===== config.mk =====
export PLATFORM = asap7
export DESIGN_NAME = m_fetch_queue_flat
export DESIGN_NICKNAME = d
export VERILOG_FILES = /design/src/rtl/m_fetch_queue_if.sv /design/src/rtl/m_fetch_queue.sv /design/src/flat_wrapper.sv
export SDC_FILE = /design/constraint.sdc
export NUM_CORES = 1
export LEC_CHECK = 0
export BUFFER_PORTS_ARGS = -buffer_cell BUFx2_ASAP7_75t_R
export CORE_MARGIN = 1.5
export CORE_UTILIZATION = 55
export CORNER = WC
export CTS_CLUSTER_DIAMETER = 20
export DETAILED_ROUTE_END_ITERATION = 12
export PLACE_DENSITY = 0.85
export SYNTH_ARGS = -nofsm -noshare
export SYNTH_HDL_FRONTEND = slang
export SYNTH_SLANG_ARGS = --single-unit

===== constraint.sdc =====
# times in ps, capacitances in fF
create_clock -name w_clk -period 615 [get_ports w_clk]
set_input_delay 92.25 -clock w_clk [delete_from_list [all_inputs] [get_ports w_clk]]
set_output_delay 92.25 -clock w_clk [all_outputs]
set_load 2 [all_outputs]

===== src/rtl/m_fetch_queue_if.sv =====
// Fetch-queue bus: redirect in, imem address/data, and the {pc, ir} head toward ID.
// Latency: none, signal bundle only.
// Backpressure: ID applies w_stall; the fetch stage never stalls the memory side.
interface m_fetch_queue_if #(
   parameter int DEPTH = 4,
   parameter int AW    = 12
);
   logic                     w_redirect;
   logic [31:0]              w_redirect_pc;
   logic [AW-1:0]            w_imem_addr;
   logic [31:0]              w_imem_data;
   logic                     w_stall;
   logic                     w_id_valid;
   logic [31:0]              w_id_pc;
   logic [31:0]              w_id_ir;
   logic                     w_halted;
   logic [$clog2(DEPTH):0]   w_occ;

   // Fetch-stage side: drives the memory address and the ID head.
   modport master (
      input  w_redirect, w_redirect_pc, w_imem_data, w_stall,
      output w_imem_addr, w_id_valid, w_id_pc, w_id_ir, w_halted, w_occ
   );

   // Surrounding pipeline side: Ex redirect, instruction memory and ID.
   modport slave (
      output w_redirect, w_redirect_pc, w_imem_data, w_stall,
      input  w_imem_addr, w_id_valid, w_id_pc, w_id_ir, w_halted, w_occ
   );
endinterface


===== src/rtl/m_fetch_queue.sv =====
// Instruction fetch with a DEPTH-entry {pc, ir} prefetch queue; optional FQ_BYPASS_EN feeds an empty queue straight through.
// Latency: 1 cycle memory-to-ID (0 with FQ_BYPASS_EN); a redirect costs 2 bubbles (1 with FQ_BYPASS_EN).
// Backpressure: w_stall holds the head; fetch continues until the queue is full, then r_pc holds.
module m_fetch_queue #(
   parameter int DEPTH = 4,
   parameter int AW    = 12
) (
   input  logic            w_clk,
   input  logic            w_rst_n,
   input  logic            w_ce,
   m_fetch_queue_if.master fq
);
   localparam int          PW   = $clog2(DEPTH);
   localparam logic [PW:0] FULL = (PW+1)'(DEPTH);
   localparam logic [31:0] NOP  = 32'h00000013;
   localparam logic [31:0] HALT = 32'h000f0033;

   logic [31:0]   r_pc;
   logic [31:0]   r_ent_pc [DEPTH];
   logic [31:0]   r_ent_ir [DEPTH];
   logic [PW-1:0] r_head;
   logic [PW-1:0] r_tail;
   logic [PW:0]   r_count;
   logic          r_stop;

   logic          q_empty;
   logic          byp;
   logic          head_vld;
   logic [31:0]   head_pc;
   logic [31:0]   head_ir;
   logic          pop;
   logic          push;
   logic          q_wr;
   logic          q_rd;

   // Head selection and push/pop decisions; redirect wins over both.
   always_comb begin
      q_empty = (r_count == '0);
`ifdef FQ_BYPASS_EN
      byp = q_empty && !r_stop && !fq.w_redirect;
`else
      byp = 1'b0;
`endif
      head_vld = !q_empty || byp;
      head_pc  = 32'd0;
      head_ir  = NOP;
      if (byp) begin
         head_pc = r_pc;
         head_ir = fq.w_imem_data;
      end else if (!q_empty) begin
         head_pc = r_ent_pc[r_head];
         head_ir = r_ent_ir[r_head];
      end
      pop  = head_vld && !fq.w_stall && !fq.w_redirect;
      push = !r_stop && !fq.w_redirect && ((r_count != FULL) || pop);
      // A bypassed word that ID accepts this cycle never touches the storage.
      q_rd = pop && !byp;
      q_wr = push && !(byp && pop);
   end

   assign fq.w_imem_addr = r_pc[AW+1:2];
   assign fq.w_id_valid  = head_vld;
   assign fq.w_id_pc     = head_pc;
   assign fq.w_id_ir     = head_ir;
   assign fq.w_halted    = head_vld && (head_ir == HALT);
   assign fq.w_occ       = r_count;

   // Fetch PC, pointers, occupancy and halt-stop state.
   always_ff @(posedge w_clk or negedge w_rst_n) begin
      if (!w_rst_n) begin
         r_pc    <= 32'd0;
         r_head  <= '0;
         r_tail  <= '0;
         r_count <= '0;
         r_stop  <= 1'b0;
      end else if (w_ce) begin
         if (fq.w_redirect) begin
            // The halt seen so far may be wrong-path, so the stop is dropped too.
            r_pc    <= {fq.w_redirect_pc[31:2], 2'b00};
            r_head  <= '0;
            r_tail  <= '0;
            r_count <= '0;
            r_stop  <= 1'b0;
         end else begin
            if (push) begin
               r_pc <= r_pc + 32'd4;
               if (fq.w_imem_data == HALT) begin
                  r_stop <= 1'b1;
               end
            end
            if (q_wr) begin
               r_tail <= r_tail + 1'b1;
            end
            if (q_rd) begin
               r_head <= r_head + 1'b1;
            end
            case ({q_wr, q_rd})
               2'b10:   r_count <= r_count + 1'b1;
               2'b01:   r_count <= r_count - 1'b1;
               default: r_count <= r_count;
            endcase
         end
      end
   end

   // Entry storage; contents are only meaningful below r_count, so no reset.
   always_ff @(posedge w_clk) begin
      if (w_ce && q_wr) begin
         r_ent_pc[r_tail] <= r_pc;
         r_ent_ir[r_tail] <= fq.w_imem_data;
      end
   end
endmodule


===== src/flat_wrapper.sv =====
// flat-port wrapper written by rule: the top's interface ports become plain ports
module m_fetch_queue_flat 
#(
   parameter int DEPTH = 4,
   parameter int AW    = 12
)
  (w_clk, w_rst_n, w_ce, fq_w_redirect, fq_w_redirect_pc, fq_w_imem_data, fq_w_stall, fq_w_imem_addr, fq_w_id_valid, fq_w_id_pc, fq_w_id_ir, fq_w_halted, fq_w_occ);
  m_fetch_queue_if #(.DEPTH(DEPTH), .AW(AW)) fq_i ();
  input  logic w_clk;
  input  logic w_rst_n;
  input  logic w_ce;
  input wire logic [$bits(fq_i.w_redirect)-1:0] fq_w_redirect;
  input wire logic [$bits(fq_i.w_redirect_pc)-1:0] fq_w_redirect_pc;
  input wire logic [$bits(fq_i.w_imem_data)-1:0] fq_w_imem_data;
  input wire logic [$bits(fq_i.w_stall)-1:0] fq_w_stall;
  output wire logic [$bits(fq_i.w_imem_addr)-1:0] fq_w_imem_addr;
  output wire logic [$bits(fq_i.w_id_valid)-1:0] fq_w_id_valid;
  output wire logic [$bits(fq_i.w_id_pc)-1:0] fq_w_id_pc;
  output wire logic [$bits(fq_i.w_id_ir)-1:0] fq_w_id_ir;
  output wire logic [$bits(fq_i.w_halted)-1:0] fq_w_halted;
  output wire logic [$bits(fq_i.w_occ)-1:0] fq_w_occ;
  assign fq_i.w_redirect = fq_w_redirect;
  assign fq_i.w_redirect_pc = fq_w_redirect_pc;
  assign fq_i.w_imem_data = fq_w_imem_data;
  assign fq_i.w_stall = fq_w_stall;
  assign fq_w_imem_addr = fq_i.w_imem_addr;
  assign fq_w_id_valid = fq_i.w_id_valid;
  assign fq_w_id_pc = fq_i.w_id_pc;
  assign fq_w_id_ir = fq_i.w_id_ir;
  assign fq_w_halted = fq_i.w_halted;
  assign fq_w_occ = fq_i.w_occ;
  m_fetch_queue #(.DEPTH(DEPTH), .AW(AW)) u_core (.w_clk(w_clk), .w_rst_n(w_rst_n), .w_ce(w_ce), .fq(fq_i));
endmodule

===== asap7_excerpts/config.mk =====
# From asap7/config.mk (excerpt)
# The design's config.mk overrides what is set with ?=.
export DONT_USE_CELLS          = *x1p*_ASAP7* *xp*_ASAP7*
export DONT_USE_CELLS          += SDF* ICG*
export MIN_ROUTING_LAYER       ?= M2
export MIN_CLK_ROUTING_LAYER   ?= M4
export MAX_ROUTING_LAYER       ?= M7

===== asap7_excerpts/tech.lef =====
# From asap7/lef/asap7_tech_1x_201209.lef (excerpt)
LAYER M1
  TYPE ROUTING ;
  DIRECTION VERTICAL ;
  PITCH 0.036 ;
  WIDTH 0.018 ;
END M1
LAYER M2
  TYPE ROUTING ;
  DIRECTION HORIZONTAL ;
  WIDTH 0.018 ;
  PITCH 0.045 0.036 ;
END M2
LAYER M3
  TYPE ROUTING ;
  DIRECTION VERTICAL ;
  PITCH 0.036 ;
  WIDTH 0.018 ;
END M3
LAYER M4
  TYPE ROUTING ;
  DIRECTION HORIZONTAL ;
  PITCH 0.048 ;
  WIDTH 0.024 ;
END M4
LAYER M5
  TYPE ROUTING ;
  DIRECTION VERTICAL ;
  PITCH 0.048 ;
  WIDTH 0.024 ;
END M5
LAYER M6
  TYPE ROUTING ;
  DIRECTION HORIZONTAL ;
  PITCH 0.064 ;
  WIDTH 0.032 ;
END M6
LAYER M7
  TYPE ROUTING ;
  DIRECTION VERTICAL ;
  PITCH 0.064 ;
  WIDTH 0.032 ;
  TYPE ROUTING ;
  DIRECTION VERTICAL ;
END M7
# From asap7/lef/asap7sc7p5t_28_R_1x_220121a.lef (excerpt)
SITE asap7sc7p5t
  CLASS CORE ;
  SIZE 0.054 BY 0.270 ;
END asap7sc7p5t

===== asap7_excerpts/setRC.tcl =====
# From asap7/setRC.tcl (excerpt)
# Resistance in kohm and capacitance in fF, per um of wire. Final timing uses extracted values instead.
set_layer_rc -layer M2 -resistance 4.62311E-02 -capacitance 1.84542E-01
set_layer_rc -layer M3 -resistance 3.63251E-02 -capacitance 1.53955E-01
set_layer_rc -layer M4 -resistance 2.03083E-02 -capacitance 1.89434E-01
set_layer_rc -layer M5 -resistance 1.93005E-02 -capacitance 1.71593E-01
set_layer_rc -layer M6 -resistance 1.18619E-02 -capacitance 1.76146E-01
set_layer_rc -layer M7 -resistance 1.25311E-02 -capacitance 1.47030E-01
set_wire_rc -signal -resistance 3.23151E-02 -capacitance 1.73323E-01
set_wire_rc -clock -resistance 5.13971E-02 -capacitance 1.44549E-01

===== asap7_excerpts/cells.lib =====
/* Excerpt of the cell library that the flow read, with its values unchanged. Cells: for some kinds
   of gate, the type with the most total area after synthesis (run 1). Some cells of the worst setup
   path after layout (run 1) are included. Delay tables are given for some arcs of that path, cut to
   the rows and columns near its slews and loads. Where several tables fit an arc's edges, the
   slowest sets its delay; tables that set no delay on this path are left out. The other tables are
   samples, cut to their first index points. Units and nominal conditions, the same in each file,
   are given once. Everything else is left out. */
/* asap7/lib/NLDM/asap7sc7p5t_AO_RVT_SS_nldm_211120.lib.gz */
library (asap7sc7p5t_AO_RVT_SS_nldm_211120) {
  delay_model : table_lookup;
  capacitive_load_unit (1,ff);
  leakage_power_unit : "1pW";
  time_unit : "1ps";
  voltage_unit : "1V";
  nom_temperature : 100;
  nom_voltage : 0.63;
  operating_conditions (PVT_0P63V_100C) {
    process : 1;
    temperature : 100;
    voltage : 0.63;
  }
  lu_table_template (delay_template_7x7_x1) {
    variable_1 : input_net_transition;
    variable_2 : total_output_net_capacitance;
  }
  cell (AO21x1_ASAP7_75t_R) {
    area : 0.08748;
    leakage_power () {
      value : 1595.57;
    }
    pin (Y) {
      direction : output;
      function : "(A1 * A2) + (B)";
    }
    pin (A1) {
      direction : input;
      capacitance : 0.514506;
    }
    pin (A2) {
      direction : input;
      capacitance : 0.528252;
    }
    pin (B) {
      direction : input;
      capacitance : 0.529141;
    }
  }
  cell (AOI211x1_ASAP7_75t_R) {
    area : 0.17496;
    pin (Y) {
      direction : output;
      function : "(!A1 * !B * !C) + (!A2 * !B * !C)";
      timing () {
        related_pin : "B";
        timing_sense : negative_unate;
        timing_type : combinational;
        when : "(!A1 * A2 * !C)";
        cell_rise (delay_template_7x7_x1) {
          index_1 ("20, 40");
          index_2 ("0.72, 1.44");
          values ( \
            "22.7881, 29.7859", \
            "26.772, 34.2965" \
          );
        }
      }
    }
    pin (A1) {
      direction : input;
      capacitance : 0.760731;
    }
    pin (A2) {
      direction : input;
      capacitance : 0.842862;
    }
    pin (B) {
      direction : input;
      capacitance : 0.820116;
    }
    pin (C) {
      direction : input;
      capacitance : 0.904409;
    }
  }
}
/* asap7/lib/NLDM/asap7sc7p5t_INVBUF_RVT_SS_nldm_220122.lib.gz */
library (asap7sc7p5t_INVBUF_RVT_SS_nldm_211120) {
  lu_table_template (delay_template_7x7_x1) {
    variable_1 : input_net_transition;
    variable_2 : total_output_net_capacitance;
  }
  cell (BUFx12f_ASAP7_75t_R) {
    area : 0.26244;
    pin (Y) {
      direction : output;
      function : "A";
      timing () {
        related_pin : "A";
        timing_sense : positive_unate;
        timing_type : combinational;
        cell_rise (delay_template_7x7_x1) {
          index_1 ("10, 20, 40");
          index_2 ("5.76, 11.52, 23.04, 46.08");
          values ( \
            "22.8209, 26.7596, 33.6961, 46.7635", \
            "26.4584, 30.3715, 37.3318, 50.3473", \
            "32.95, 36.8993, 43.8158, 56.9376" \
          );
        }
      }
    }
    pin (A) {
      direction : input;
      capacitance : 2.17579;
    }
  }
}
/* asap7/lib/NLDM/asap7sc7p5t_OA_RVT_SS_nldm_211120.lib.gz */
library (asap7sc7p5t_OA_RVT_SS_nldm_211120) {
  lu_table_template (delay_template_7x7_x1) {
    variable_1 : input_net_transition;
    variable_2 : total_output_net_capacitance;
  }
  cell (OA211x2_ASAP7_75t_R) {
    area : 0.11664;
    pin (Y) {
      direction : output;
      function : "(A1 * B * C) + (A2 * B * C)";
      timing () {
        related_pin : "C";
        timing_sense : positive_unate;
        timing_type : combinational;
        when : "(A1 * A2 * B)";
        cell_fall (delay_template_7x7_x1) {
          index_1 ("5, 10, 20, 40");
          index_2 ("1.44, 2.88");
          values ( \
            "55.3076, 61.622", \
            "56.8892, 63.1709", \
            "60.2558, 66.5479", \
            "67.6786, 73.9354" \
          );
        }
      }
    }
    pin (A1) {
      direction : input;
      capacitance : 0.452518;
    }
    pin (A2) {
      direction : input;
      capacitance : 0.481403;
    }
    pin (B) {
      direction : input;
      capacitance : 0.364942;
    }
    pin (C) {
      direction : input;
      capacitance : 0.375156;
    }
  }
  cell (OA21x2_ASAP7_75t_R) {
    area : 0.10206;
    leakage_power () {
      value : 2495.68;
    }
    pin (Y) {
      direction : output;
      function : "(A1 * B) + (A2 * B)";
    }
    pin (A1) {
      direction : input;
      capacitance : 0.513005;
    }
    pin (A2) {
      direction : input;
      capacitance : 0.542924;
    }
    pin (B) {
      direction : input;
      capacitance : 0.531608;
    }
  }
}
/* asap7/lib/NLDM/asap7sc7p5t_SEQ_RVT_SS_nldm_220123.lib */
library (asap7sc7p5t_SEQ_RVT_SS_nldm_220123) {
  lu_table_template (delay_template_7x7) {
    variable_1 : input_net_transition;
    variable_2 : total_output_net_capacitance;
  }
  power_lut_template (passive_power_template_7x1) {
    variable_1 : input_transition_time;
  }
  cell (DFFASRHQNx1_ASAP7_75t_R) {
    area : 0.37908;
    pin (QN) {
      direction : output;
      function : "IQN";
      timing () {
        related_pin : "CLK";
        timing_sense : non_unate;
        timing_type : rising_edge;
        cell_rise (delay_template_7x7) {
          index_1 ("10, 20, 40");
          index_2 ("0.72, 1.44");
          values ( \
            "77.2531, 85.3986", \
            "80.9714, 89.1247", \
            "87.9139, 96.0466" \
          );
        }
      }
    }
    pin (CLK) {
      direction : input;
      capacitance : 0.433982;
    }
    pin (D) {
      direction : input;
      capacitance : 0.527811;
    }
    pin (RESETN) {
      direction : input;
      capacitance : 0.704025;
    }
    pin (SETN) {
      direction : input;
      capacitance : 1.02641;
    }
    ff (IQN,IQNN) {
      clear : "!SETN";
      clocked_on : "CLK";
      next_state : "!D";
      preset : "!RESETN";
    }
  }
  cell (DFFHQNx1_ASAP7_75t_R) {
    area : 0.2916;
    leakage_power () {
      value : 3148.24;
    }
    pin (QN) {
      direction : output;
      function : "IQN";
    }
    pin (CLK) {
      direction : input;
      capacitance : 0.446638;
      internal_power () {
        when : "(!D * !QN)";
        fall_power (passive_power_template_7x1) {
          index_1 ("5, 10");
          values ( \
            "0.451302, 0.449199" \
          );
        }
      }
    }
    pin (D) {
      direction : input;
      capacitance : 0.524726;
    }
    ff (IQN,IQNN) {
      clocked_on : "CLK";
      next_state : "!D";
    }
  }
}
/* asap7/lib/NLDM/asap7sc7p5t_SIMPLE_RVT_SS_nldm_211120.lib.gz */
library (asap7sc7p5t_SIMPLE_RVT_SS_nldm_211120) {
  lu_table_template (delay_template_7x7_x1) {
    variable_1 : input_net_transition;
    variable_2 : total_output_net_capacitance;
  }
  power_lut_template (power_template_7x7_x1) {
    variable_1 : input_transition_time;
    variable_2 : total_output_net_capacitance;
  }
  cell (AND4x1_ASAP7_75t_R) {
    area : 0.10206;
    pin (Y) {
      direction : output;
      function : "(A * B * C * D)";
      timing () {
        related_pin : "B";
        timing_sense : positive_unate;
        timing_type : combinational;
        cell_rise (delay_template_7x7_x1) {
          index_1 ("40, 80");
          index_2 ("0.72, 1.44");
          values ( \
            "49.3543, 55.7968", \
            "57.5649, 64.2542" \
          );
        }
      }
    }
    pin (A) {
      direction : input;
      capacitance : 0.553061;
    }
    pin (B) {
      direction : input;
      capacitance : 0.510941;
    }
    pin (C) {
      direction : input;
      capacitance : 0.507309;
    }
    pin (D) {
      direction : input;
      capacitance : 0.526481;
    }
  }
  cell (NAND2x1_ASAP7_75t_R) {
    area : 0.08748;
    leakage_power () {
      value : 1019.9;
    }
    pin (Y) {
      direction : output;
      function : "(!A) + (!B)";
      timing () {
        related_pin : "A";
        timing_sense : negative_unate;
        timing_type : combinational;
        cell_fall (delay_template_7x7_x1) {
          index_1 ("5, 10, 20");
          index_2 ("0.72, 1.44");
          values ( \
            "10.402, 13.6025", \
            "12.0322, 15.2586", \
            "14.6827, 18.1063" \
          );
        }
      }
      internal_power () {
        related_pin : "B";
        rise_power (power_template_7x7_x1) {
          index_1 ("5, 10, 20");
          index_2 ("0.72, 1.44");
          values ( \
            "0.154834, 0.159677", \
            "0.148475, 0.154539", \
            "0.143537, 0.146808" \
          );
        }
      }
    }
    pin (A) {
      direction : input;
      capacitance : 0.924899;
    }
    pin (B) {
      direction : input;
      capacitance : 0.924444;
    }
  }
  cell (OR4x1_ASAP7_75t_R) {
    area : 0.10206;
    pin (Y) {
      direction : output;
      function : "(A) + (B) + (C) + (D)";
      timing () {
        related_pin : "B";
        timing_sense : positive_unate;
        timing_type : combinational;
        cell_fall (delay_template_7x7_x1) {
          index_1 ("10, 20");
          index_2 ("1.44, 2.88");
          values ( \
            "60.7786, 70.8689", \
            "62.5703, 72.6589" \
          );
        }
      }
    }
    pin (A) {
      direction : input;
      capacitance : 0.553988;
    }
    pin (B) {
      direction : input;
      capacitance : 0.50988;
    }
    pin (C) {
      direction : input;
      capacitance : 0.505853;
    }
    pin (D) {
      direction : input;
      capacitance : 0.524946;
    }
  }
}

== Use of the excerpt's cells after synthesis (run 1) ==
{| class="wikitable"
|+ Cells by type
! cell !! count !! area of all instances (sq um)
|-
| DFFHQNx1 || 248 || 72.317
|-
| NAND2x1 || 235 || 20.558
|-
| OA21x2 || 170 || 17.350
|-
| AO21x1 || 180 || 15.746
|-
| DFFASRHQNx1 || 38 || 14.405
|-
| OA211x2 || 117 || 13.647
|-
| OR4x1 || 22 || 2.245
|-
| AOI211x1 || 2 || 0.350
|-
| AND4x1 || 3 || 0.306
|-
| types not in the excerpt (31) || 630 || 50.330
|-
| total || 1645 || 207.255
|}

== Worst setup path after layout (run 1), arc by arc ==
Extracted parasitics: loads include the wires, and delays are computed at the effective capacitance, not at the whole load.

* Path kind: reg-to-output
* Clock arrival at the launching flip-flop: 143.0 ps

{| class="wikitable"
|+ Arcs
! cell !! pins !! edges !! wire delay to the input (ps) !! slew at the input (ps) !! output load (fF) !! arc delay (ps)
|-
| DFFASRHQNx1 || CLK->QN || rise->rise || 0.0 || 22.6 || 1.16 || 86.8
|-
| BUFx6f || A->Y || rise->rise || 0.1 || 36.6 || 8.30 || 37.7
|-
| BUFx12f || A->Y || rise->rise || 1.7 || 27.7 || 14.57 || 33.0
|-
| BUFx12f || A->Y || rise->rise || 5.0 || 30.6 || 6.06 || 29.7
|-
| NAND2x1 || A->Y || rise->fall || 1.4 || 15.7 || 0.44 || 12.2
|-
| OA211x2 || C->Y || fall->fall || 0.0 || 17.7 || 0.61 || 55.9
|-
| OA21x2 || A1->Y || fall->fall || 0.0 || 20.0 || 1.77 || 41.1
|-
| OR4x1 || B->Y || fall->fall || 0.2 || 19.5 || 1.95 || 65.9
|-
| AOI211x1 || B->Y || fall->rise || 0.4 || 36.2 || 0.92 || 28.1
|-
| AND4x1 || B->Y || rise->rise || 0.1 || 40.7 || 0.66 || 48.9
|-
| BUFx3 || A->Y || rise->rise || 0.0 || 21.8 || 2.45 || 30.2
|}

* Data arrival time: 621.8 ps
* Data required time: 522.8 ps
* Setup slack: -99.1 ps

==> qor.csv, run 1 <==
metric,value,unit
fin_nets,1925,
min_to,u_core.r_stop,
cts-root-buf,BUFx4,
clkLatencyLatePin,143,ps
critPathKind,reg -> out,
reg2reg_depth,6,
drt_first_pass_iters,4,
cp.required,523,ps
hold_start,fq_w_redirect,
min_path_cells,3,
total_leakage_power,2860,nW
yosys.cell_count.top_type,DFFHQNx1,
vias,15400,
slew_headroom,31.0,%
peakVddDrop,3.39,mV
ys_ff_latch,286,
hp-class,in -> reg,
outcome,"complete, but fails checks",
cts_max_path_buffers,3,
setup_ws,-99.1,ps
grt_pass1_wl,7.02,mm
cp-start-kind,register,
violations,negative setup slack,
core_area,372,sq um
vias_per_cell,7.61,
finClkSkew,10.8,ps
crit_arrival,622,ps
clk_pin_slew,23,ps
hpwl,2.94,mm
grt_max_degree,93,
synth_warnings,1,
synth_cell_types,40,
gp_congestion,0.566,
rsz0062_at_grt,true,
regToRegSetupSlack,57,ps
drive_gt1_share,41.1,%
hold_viol,0,
holdWs,7.62,ps
fmax,1400,MHz
path_max_fanout,9,
synth_top_area_share,34.9,%
fin_crit_sh,116,%
grtUsageTotal,10.6,%
initial_utilization,55.8,%
die_y,22.4,microns
pre_cts_ws,30.3,ps
worstReg2RegStart,u_core.fq.w_occ[0],
htree_num_levels,2,
synth_top_cell_by_area,DFFHQNx1,
rows,71,
io_pins,150,
crit_path_end_kind,output port,
overflow,0,
drt_first_iter_violations,340,
cap_viol_max_count,0,
worst_pin_slew,221,ps
netlist_instances,1645,
first_global_vias,13800,
ant_nets,0,
antenna_cells,0,
yosys-top-cells-count,"DFFHQNx1, NAND2x1, AO21x1",
ys_async_sr_fraction,13.3,%
numClockSinks,286,
period_needed,714,ps
die_x,22.4,microns
area_growth,15.5,%
synth-seq-area-share,41.8,%
synth.avg_cell_area,0.126,sq um
portBuffers,145,
drt-total-wl,4.69,mm
wl_per_cell,2.31,microns
die_area,502,sq um
reg2reg_to,u_core.r_ent_pc[3][7],
synth_area_leaders,"DFFHQNx1, NAND2x1, OA21x2, AO21x1, DFFASRHQNx1",
synthFlopType,DFFHQNx1,
synth_area,207,sq um
cts_made_buffers,36,
drc_errors,0,
setup_viol,33,
cts_tree,built,
powerDensity,10300,nW/um^2
report.final.slew_viol_count,0,
==> layout by cell type, fill, tap and decap left out, types with 3 or more instances in the layout <==
cell type	count
DFFASRHQNx1	38
AND4x1	3
BUFx12f	19
OR2x4	3
TIEHIx1	38
AO22x1	14
OAI21x1	12
DFFHQNx1	248
BUFx6f	24
OAI22x1	4
OR3x1	17
OR5x1	7
BUFx4	7
BUFx10	3
AOI21x1	20
BUFx3	30
OR4x1	22
AOI22x1	10
OR2x2	6
OA211x2	117
INVx1	164
NAND2x2	26
AND3x1	12
NAND2x1	209
AO32x1	4
AND2x2	87
BUFx4f	11
OA21x2	170
XNOR2x2	3
NOR2x1	97
AO21x1	180
BUFx8	37
BUFx2	213
==> through the flow <==
stage	total power, mW	cells	util [%]	area [sq um]	setup TNS [ps]
after detailed placement	1.96	1875	58.3	217	0
after global placement	1.95	1875	58.3	217	0
after CTS	2.35	1999	62.4	232	-1126
final	2.47	2024	64.4	239	-989
after floorplan	1.77	1683	-	209	0
after global routing	2.55	2024	64.4	239	-1704
==> critical path, cell delays in order, from the launching register on <==
cell and delay (ps):
DFFASRHQNx1 87, BUFx6f 38, BUFx12f 33, BUFx12f 30, NAND2x1 12, OA211x2 56, OA21x2 41, OR4x1 66
AOI211x1 28, AND4x1 49, BUFx3 30
==> how the worst max path moves through the flow <==
stage	start	end	slack, ps
after floorplan	u_core.r_head[0]	fq_w_halted	60
after global placement	u_core.r_head[0]	fq_w_halted	33
after detailed placement	u_core.r_head[0]	fq_w_halted	30
after CTS	u_core.r_head[0]	fq_w_halted	-99
after global routing	u_core.r_head[0]	fq_w_halted	-122
final	u_core.r_head[0]	fq_w_halted	-99
==> kinds of logic after synthesis <==
kind of cell	synth area share (%)
other cells	0.0422
xor+xnor	0.232
simple gates	21.4
buf+inv	9.49
compound gates	27.0
flops	41.8
==> where the power goes <==
part / total, mW / internal [mW] / leakage [nW] / switching, mW
sequential: 0.936 / 0.808 / 863 / 0.128
combinational: 1.17 / 0.636 / 1830 / 0.536
clock: 0.359 / 0.204 / 160 / 0.155
total: 2.47 / 1.65 / 2860 / 0.818
==> final cells by class <==
class                      instances  area [sq um]
fill                            1704           132
multi-input combinational       1037           102
sequential                       286          86.7
timing repair buffer             287          28.0
clock buffer                      61          8.72
inverter                         168          7.49
tap                              142          4.14
tie                               40          1.75
clock inverter                     3         0.248
==> sequential cells by signal, summed over array words and instances, names as in the netlist <==
register and cells:
u_core.fq.w_occ 3, u_core.r_ent_ir 128, u_core.r_ent_pc 120, u_core.r_head 2, u_core.r_pc 30, u_core.r_stop 1
u_core.r_tail 2
==> per-layer routing <==
metal | wire length, microns | track usage, %
M2 | 1590 | 24.0
M3 | 2270 | 21.6
M4 | 654 | 3.38
M5 | 158 | 2.50
M6 | 10 | 0
M7 | 0 | 0
==> repair_timing <==
item | CTS | global route
hold endpoints to repair | 100 | 3
gates cloned | 6 | 12
resized for setup | 52 | 115
hold buffers | 43 | 3
setup buffers | 11 | 10
pin swaps | 3 | 51
setup endpoints to repair | 48 | 47
No activity file was read; power rests on OpenSTA's default activity.
==> run 2, diff against run 1 <==
Settings changed: PLACE_DENSITY 0.85 to 0.76.
==> run 2 against run 1 <==
  * Final cell count decreased by 1.6%
  * First-iteration DRC count decreased by 6.8%
  * Sequential cell count unchanged
  * Maximum frequency down 1.2%
  * Hold slack got worse by 2.5 ps
  * Power decreased by 5.0%
  * Worst setup slack lost 8.7 ps
  * Core utilization is 2.2 points lower
  * Sequential share of layout area rose by 1.3 points
  * The flow still finishes with violations (negative setup slack)
==> qor.csv, run 2 (synthesized netlist as in run 1, its figures left out) <==
metric,value,unit,change
violations,negative setup slack,,
drt-total-wl,4.56,mm,-2.7%
crit_path_end_kind,output port,,
pre_cts_ws,22.8,ps,-7.53 ps
largest_reg_flops,128,,unchanged
dpl.cell_count,1866,,-0.48%
htree_num_levels,2,,unchanged
p_total,2.35,mW,-5.0%
cp-start-kind,register,,
hpwl,2.85,mm,-3.2%
fin_nets,1892,,-1.7%
overflow,0,,unchanged
final_cell_mix,"DFFHQNx1, BUFx2, NAND2x1",,
timing.setup.tns,-588,ps,+401 ps
grt_max_degree,73,,-22%
numClockSinks,286,,unchanged
hold_viol,0,,unchanged
period_needed,723,ps,+8.74 ps
multiInputGateArea,101,sq um,-1.4%
num-fill-cells,1949,,+14%
first_global_vias,13900,,+0.80%
cp.required,523,ps,about the same
slew_headroom,26.3,%,-4.7 points
cts-root-buf,BUFx4,,
core_area,372,sq um,unchanged
vias,15100,,-2.1%
largestRegisters,"u_core.r_ent_ir: 128 flops, u_core.r_ent_pc: 120 flops, u_core.r_pc: 30 flops",,
drt_first_iter_violations,317,,-6.8%
fin_crit_sh,118,%,+1.4 points
wl_per_cell,2.29,microns,-1.1%
cts_tree,built,,
rsz0062_at_grt,true,,
seqPwrFrac,39.6,%,+1.7 points
power_frac_comb,45.6,%,-2.0 points
clockPowerShare,14.9,%,+0.4 points
fmax,1380,MHz,-1.2%
hp-class,in -> reg,,
powerDensity,10100,nW/um^2,-1.7%
total_leakage_power,2670,nW,-6.7%
vias_per_cell,7.57,,-0.48%
ant_nets,0,,unchanged
drive_gt1_share,38.6,%,-2.5 points
grt_pass1_wl,7.11,mm,+1.4%
p_sw,0.779,mW,-4.8%
finClkSkew,13.3,ps,+2.53 ps
clk_pin_slew,23,ps,about the same
portBuffers,145,,unchanged
dpl-instance-area,216,sq um,-0.40%
regMostFlops,u_core.r_ent_ir,,
path_max_fanout,11,,+2
io_pins,150,,unchanged
drt_first_pass_iters,4,,unchanged
die_area,502,sq um,unchanged
critPathKind,reg -> out,,
clkLatencyLatePin,144,ps,about the same
internal-power,1.56,mW,-5.1%
gp_congestion,0.558,,-1.5%
holdWs,5.11,ps,-2.52 ps
swShare,33.2,%,+0.084 points
fin_area,231,sq um,-3.4%
setup_viol,36,,+9.1%
setup_ws,-108,ps,-8.73 ps
cts_made_buffers,36,,unchanged
final_util,62.2,%,-2.2 points
initial_utilization,55.8,%,unchanged
rows,71,,unchanged
fin_cells,1991,,-1.6%
die_y,22.4,microns,unchanged
area_growth,11.6,%,
drc_errors,0,,unchanged
grtUsageTotal,10.7,%,+0.16 points
seqCellArea,86.7,sq um,unchanged
cap_viol_max_count,0,,unchanged
antenna_cells,0,,unchanged
die_x,22.4,microns,unchanged
outcome,"complete, but fails checks",,
peakVddDrop,2.71,mV,-20%
layout_commonest_cell,DFFHQNx1,,
crit_arrival,631,ps,+9 ps
cts_max_path_buffers,3,,unchanged
report.final.slew_viol_count,0,,unchanged
worst_pin_slew,236,ps,+15.2 ps
==> run 2: cell count changes in the layout (fill, tap and decap cells not counted), sizes merged <==
cell	delta
BUF	-33
==> run 2: timing repair <==
item                                    4_1_cts  5_1_grt
endpoints found under the setup margin       50       49
gates cloned                                  6        1
pin swaps                                     7        3
setup buffers                                 6        2
endpoints found under the hold margin        99        5
gates resized for setup                      59        7
hold buffers                                 41        5
==> run 2: path summary, 6_finish.rpt <==
path | from | to | slack, ps | cells past startpoint
setup / recovery | u_core.r_head[0] | fq_w_halted | -108 | 8
hold / removal | fq_w_redirect_pc[11] | u_core.r_pc[11] | 5 | 4
setup reg to reg | u_core.fq.w_occ[0] | u_core.r_ent_ir[3][17] | 25 | 8
hold reg to reg | u_core.r_ent_pc[2][20] | u_core.r_ent_pc[2][20] | 79 | 1
max in group asynchronous | w_rst_n | u_core.r_pc[4] | 458 | 3
min in group asynchronous | w_rst_n | u_core.r_pc[8] | 10 | 2
==> run 2: layout make-up <==
cell class / instances / share of cell area (%)
tap: 142 / 1.79
timing repair buffer: 253 / 9.36
sequential: 286 / 37.5
multi-input combinational: 1037 / 43.6
timing repair inverter: 1 / 0.0315
clock buffer: 62 / 3.64
clock inverter: 2 / 0.0820
inverter: 168 / 3.22
tie: 40 / 0.756
==> run 2: power by group through the flow <==
stage / Sequential [mW] / Combinational (mW) / Clock, mW
4_1_cts: 0.928 / 1.06 / 0.349
6_report: 0.928 / 1.07 / 0.348
3_3_place_gp: 0.942 / 1.00 / 0
2_1_floorplan: 0.929 / 0.843 / 0
5_1_grt: 0.940 / 1.12 / 0.365
3_5_place_dp: 0.944 / 1.01 / 0
==> run 2: layer usage <==
layer  routed length (microns)  vias to the layer above  global-route usage, %  part of all wire (%)
M7                           0                        -                      0                     0
M6                           0                        0                      0                     0
M5                         163                        0                   2.62                   3.6
M4                         576                      162                   3.22                    13
M3                        2130                      956                   21.3                    47
M2                        1690                     8186                   25.3                    37
M1                           -                     5769                      -                     -
==> run 2: critical path, cell delays in order, from the launching register on <==
cell,delay [ps]
DFFASRHQNx1,96
BUFx3,44
BUFx3,47
OA211x2,60
OR4x1,71
NOR2x1,25
AND5x1,63
AND4x1,48
BUFx3,31
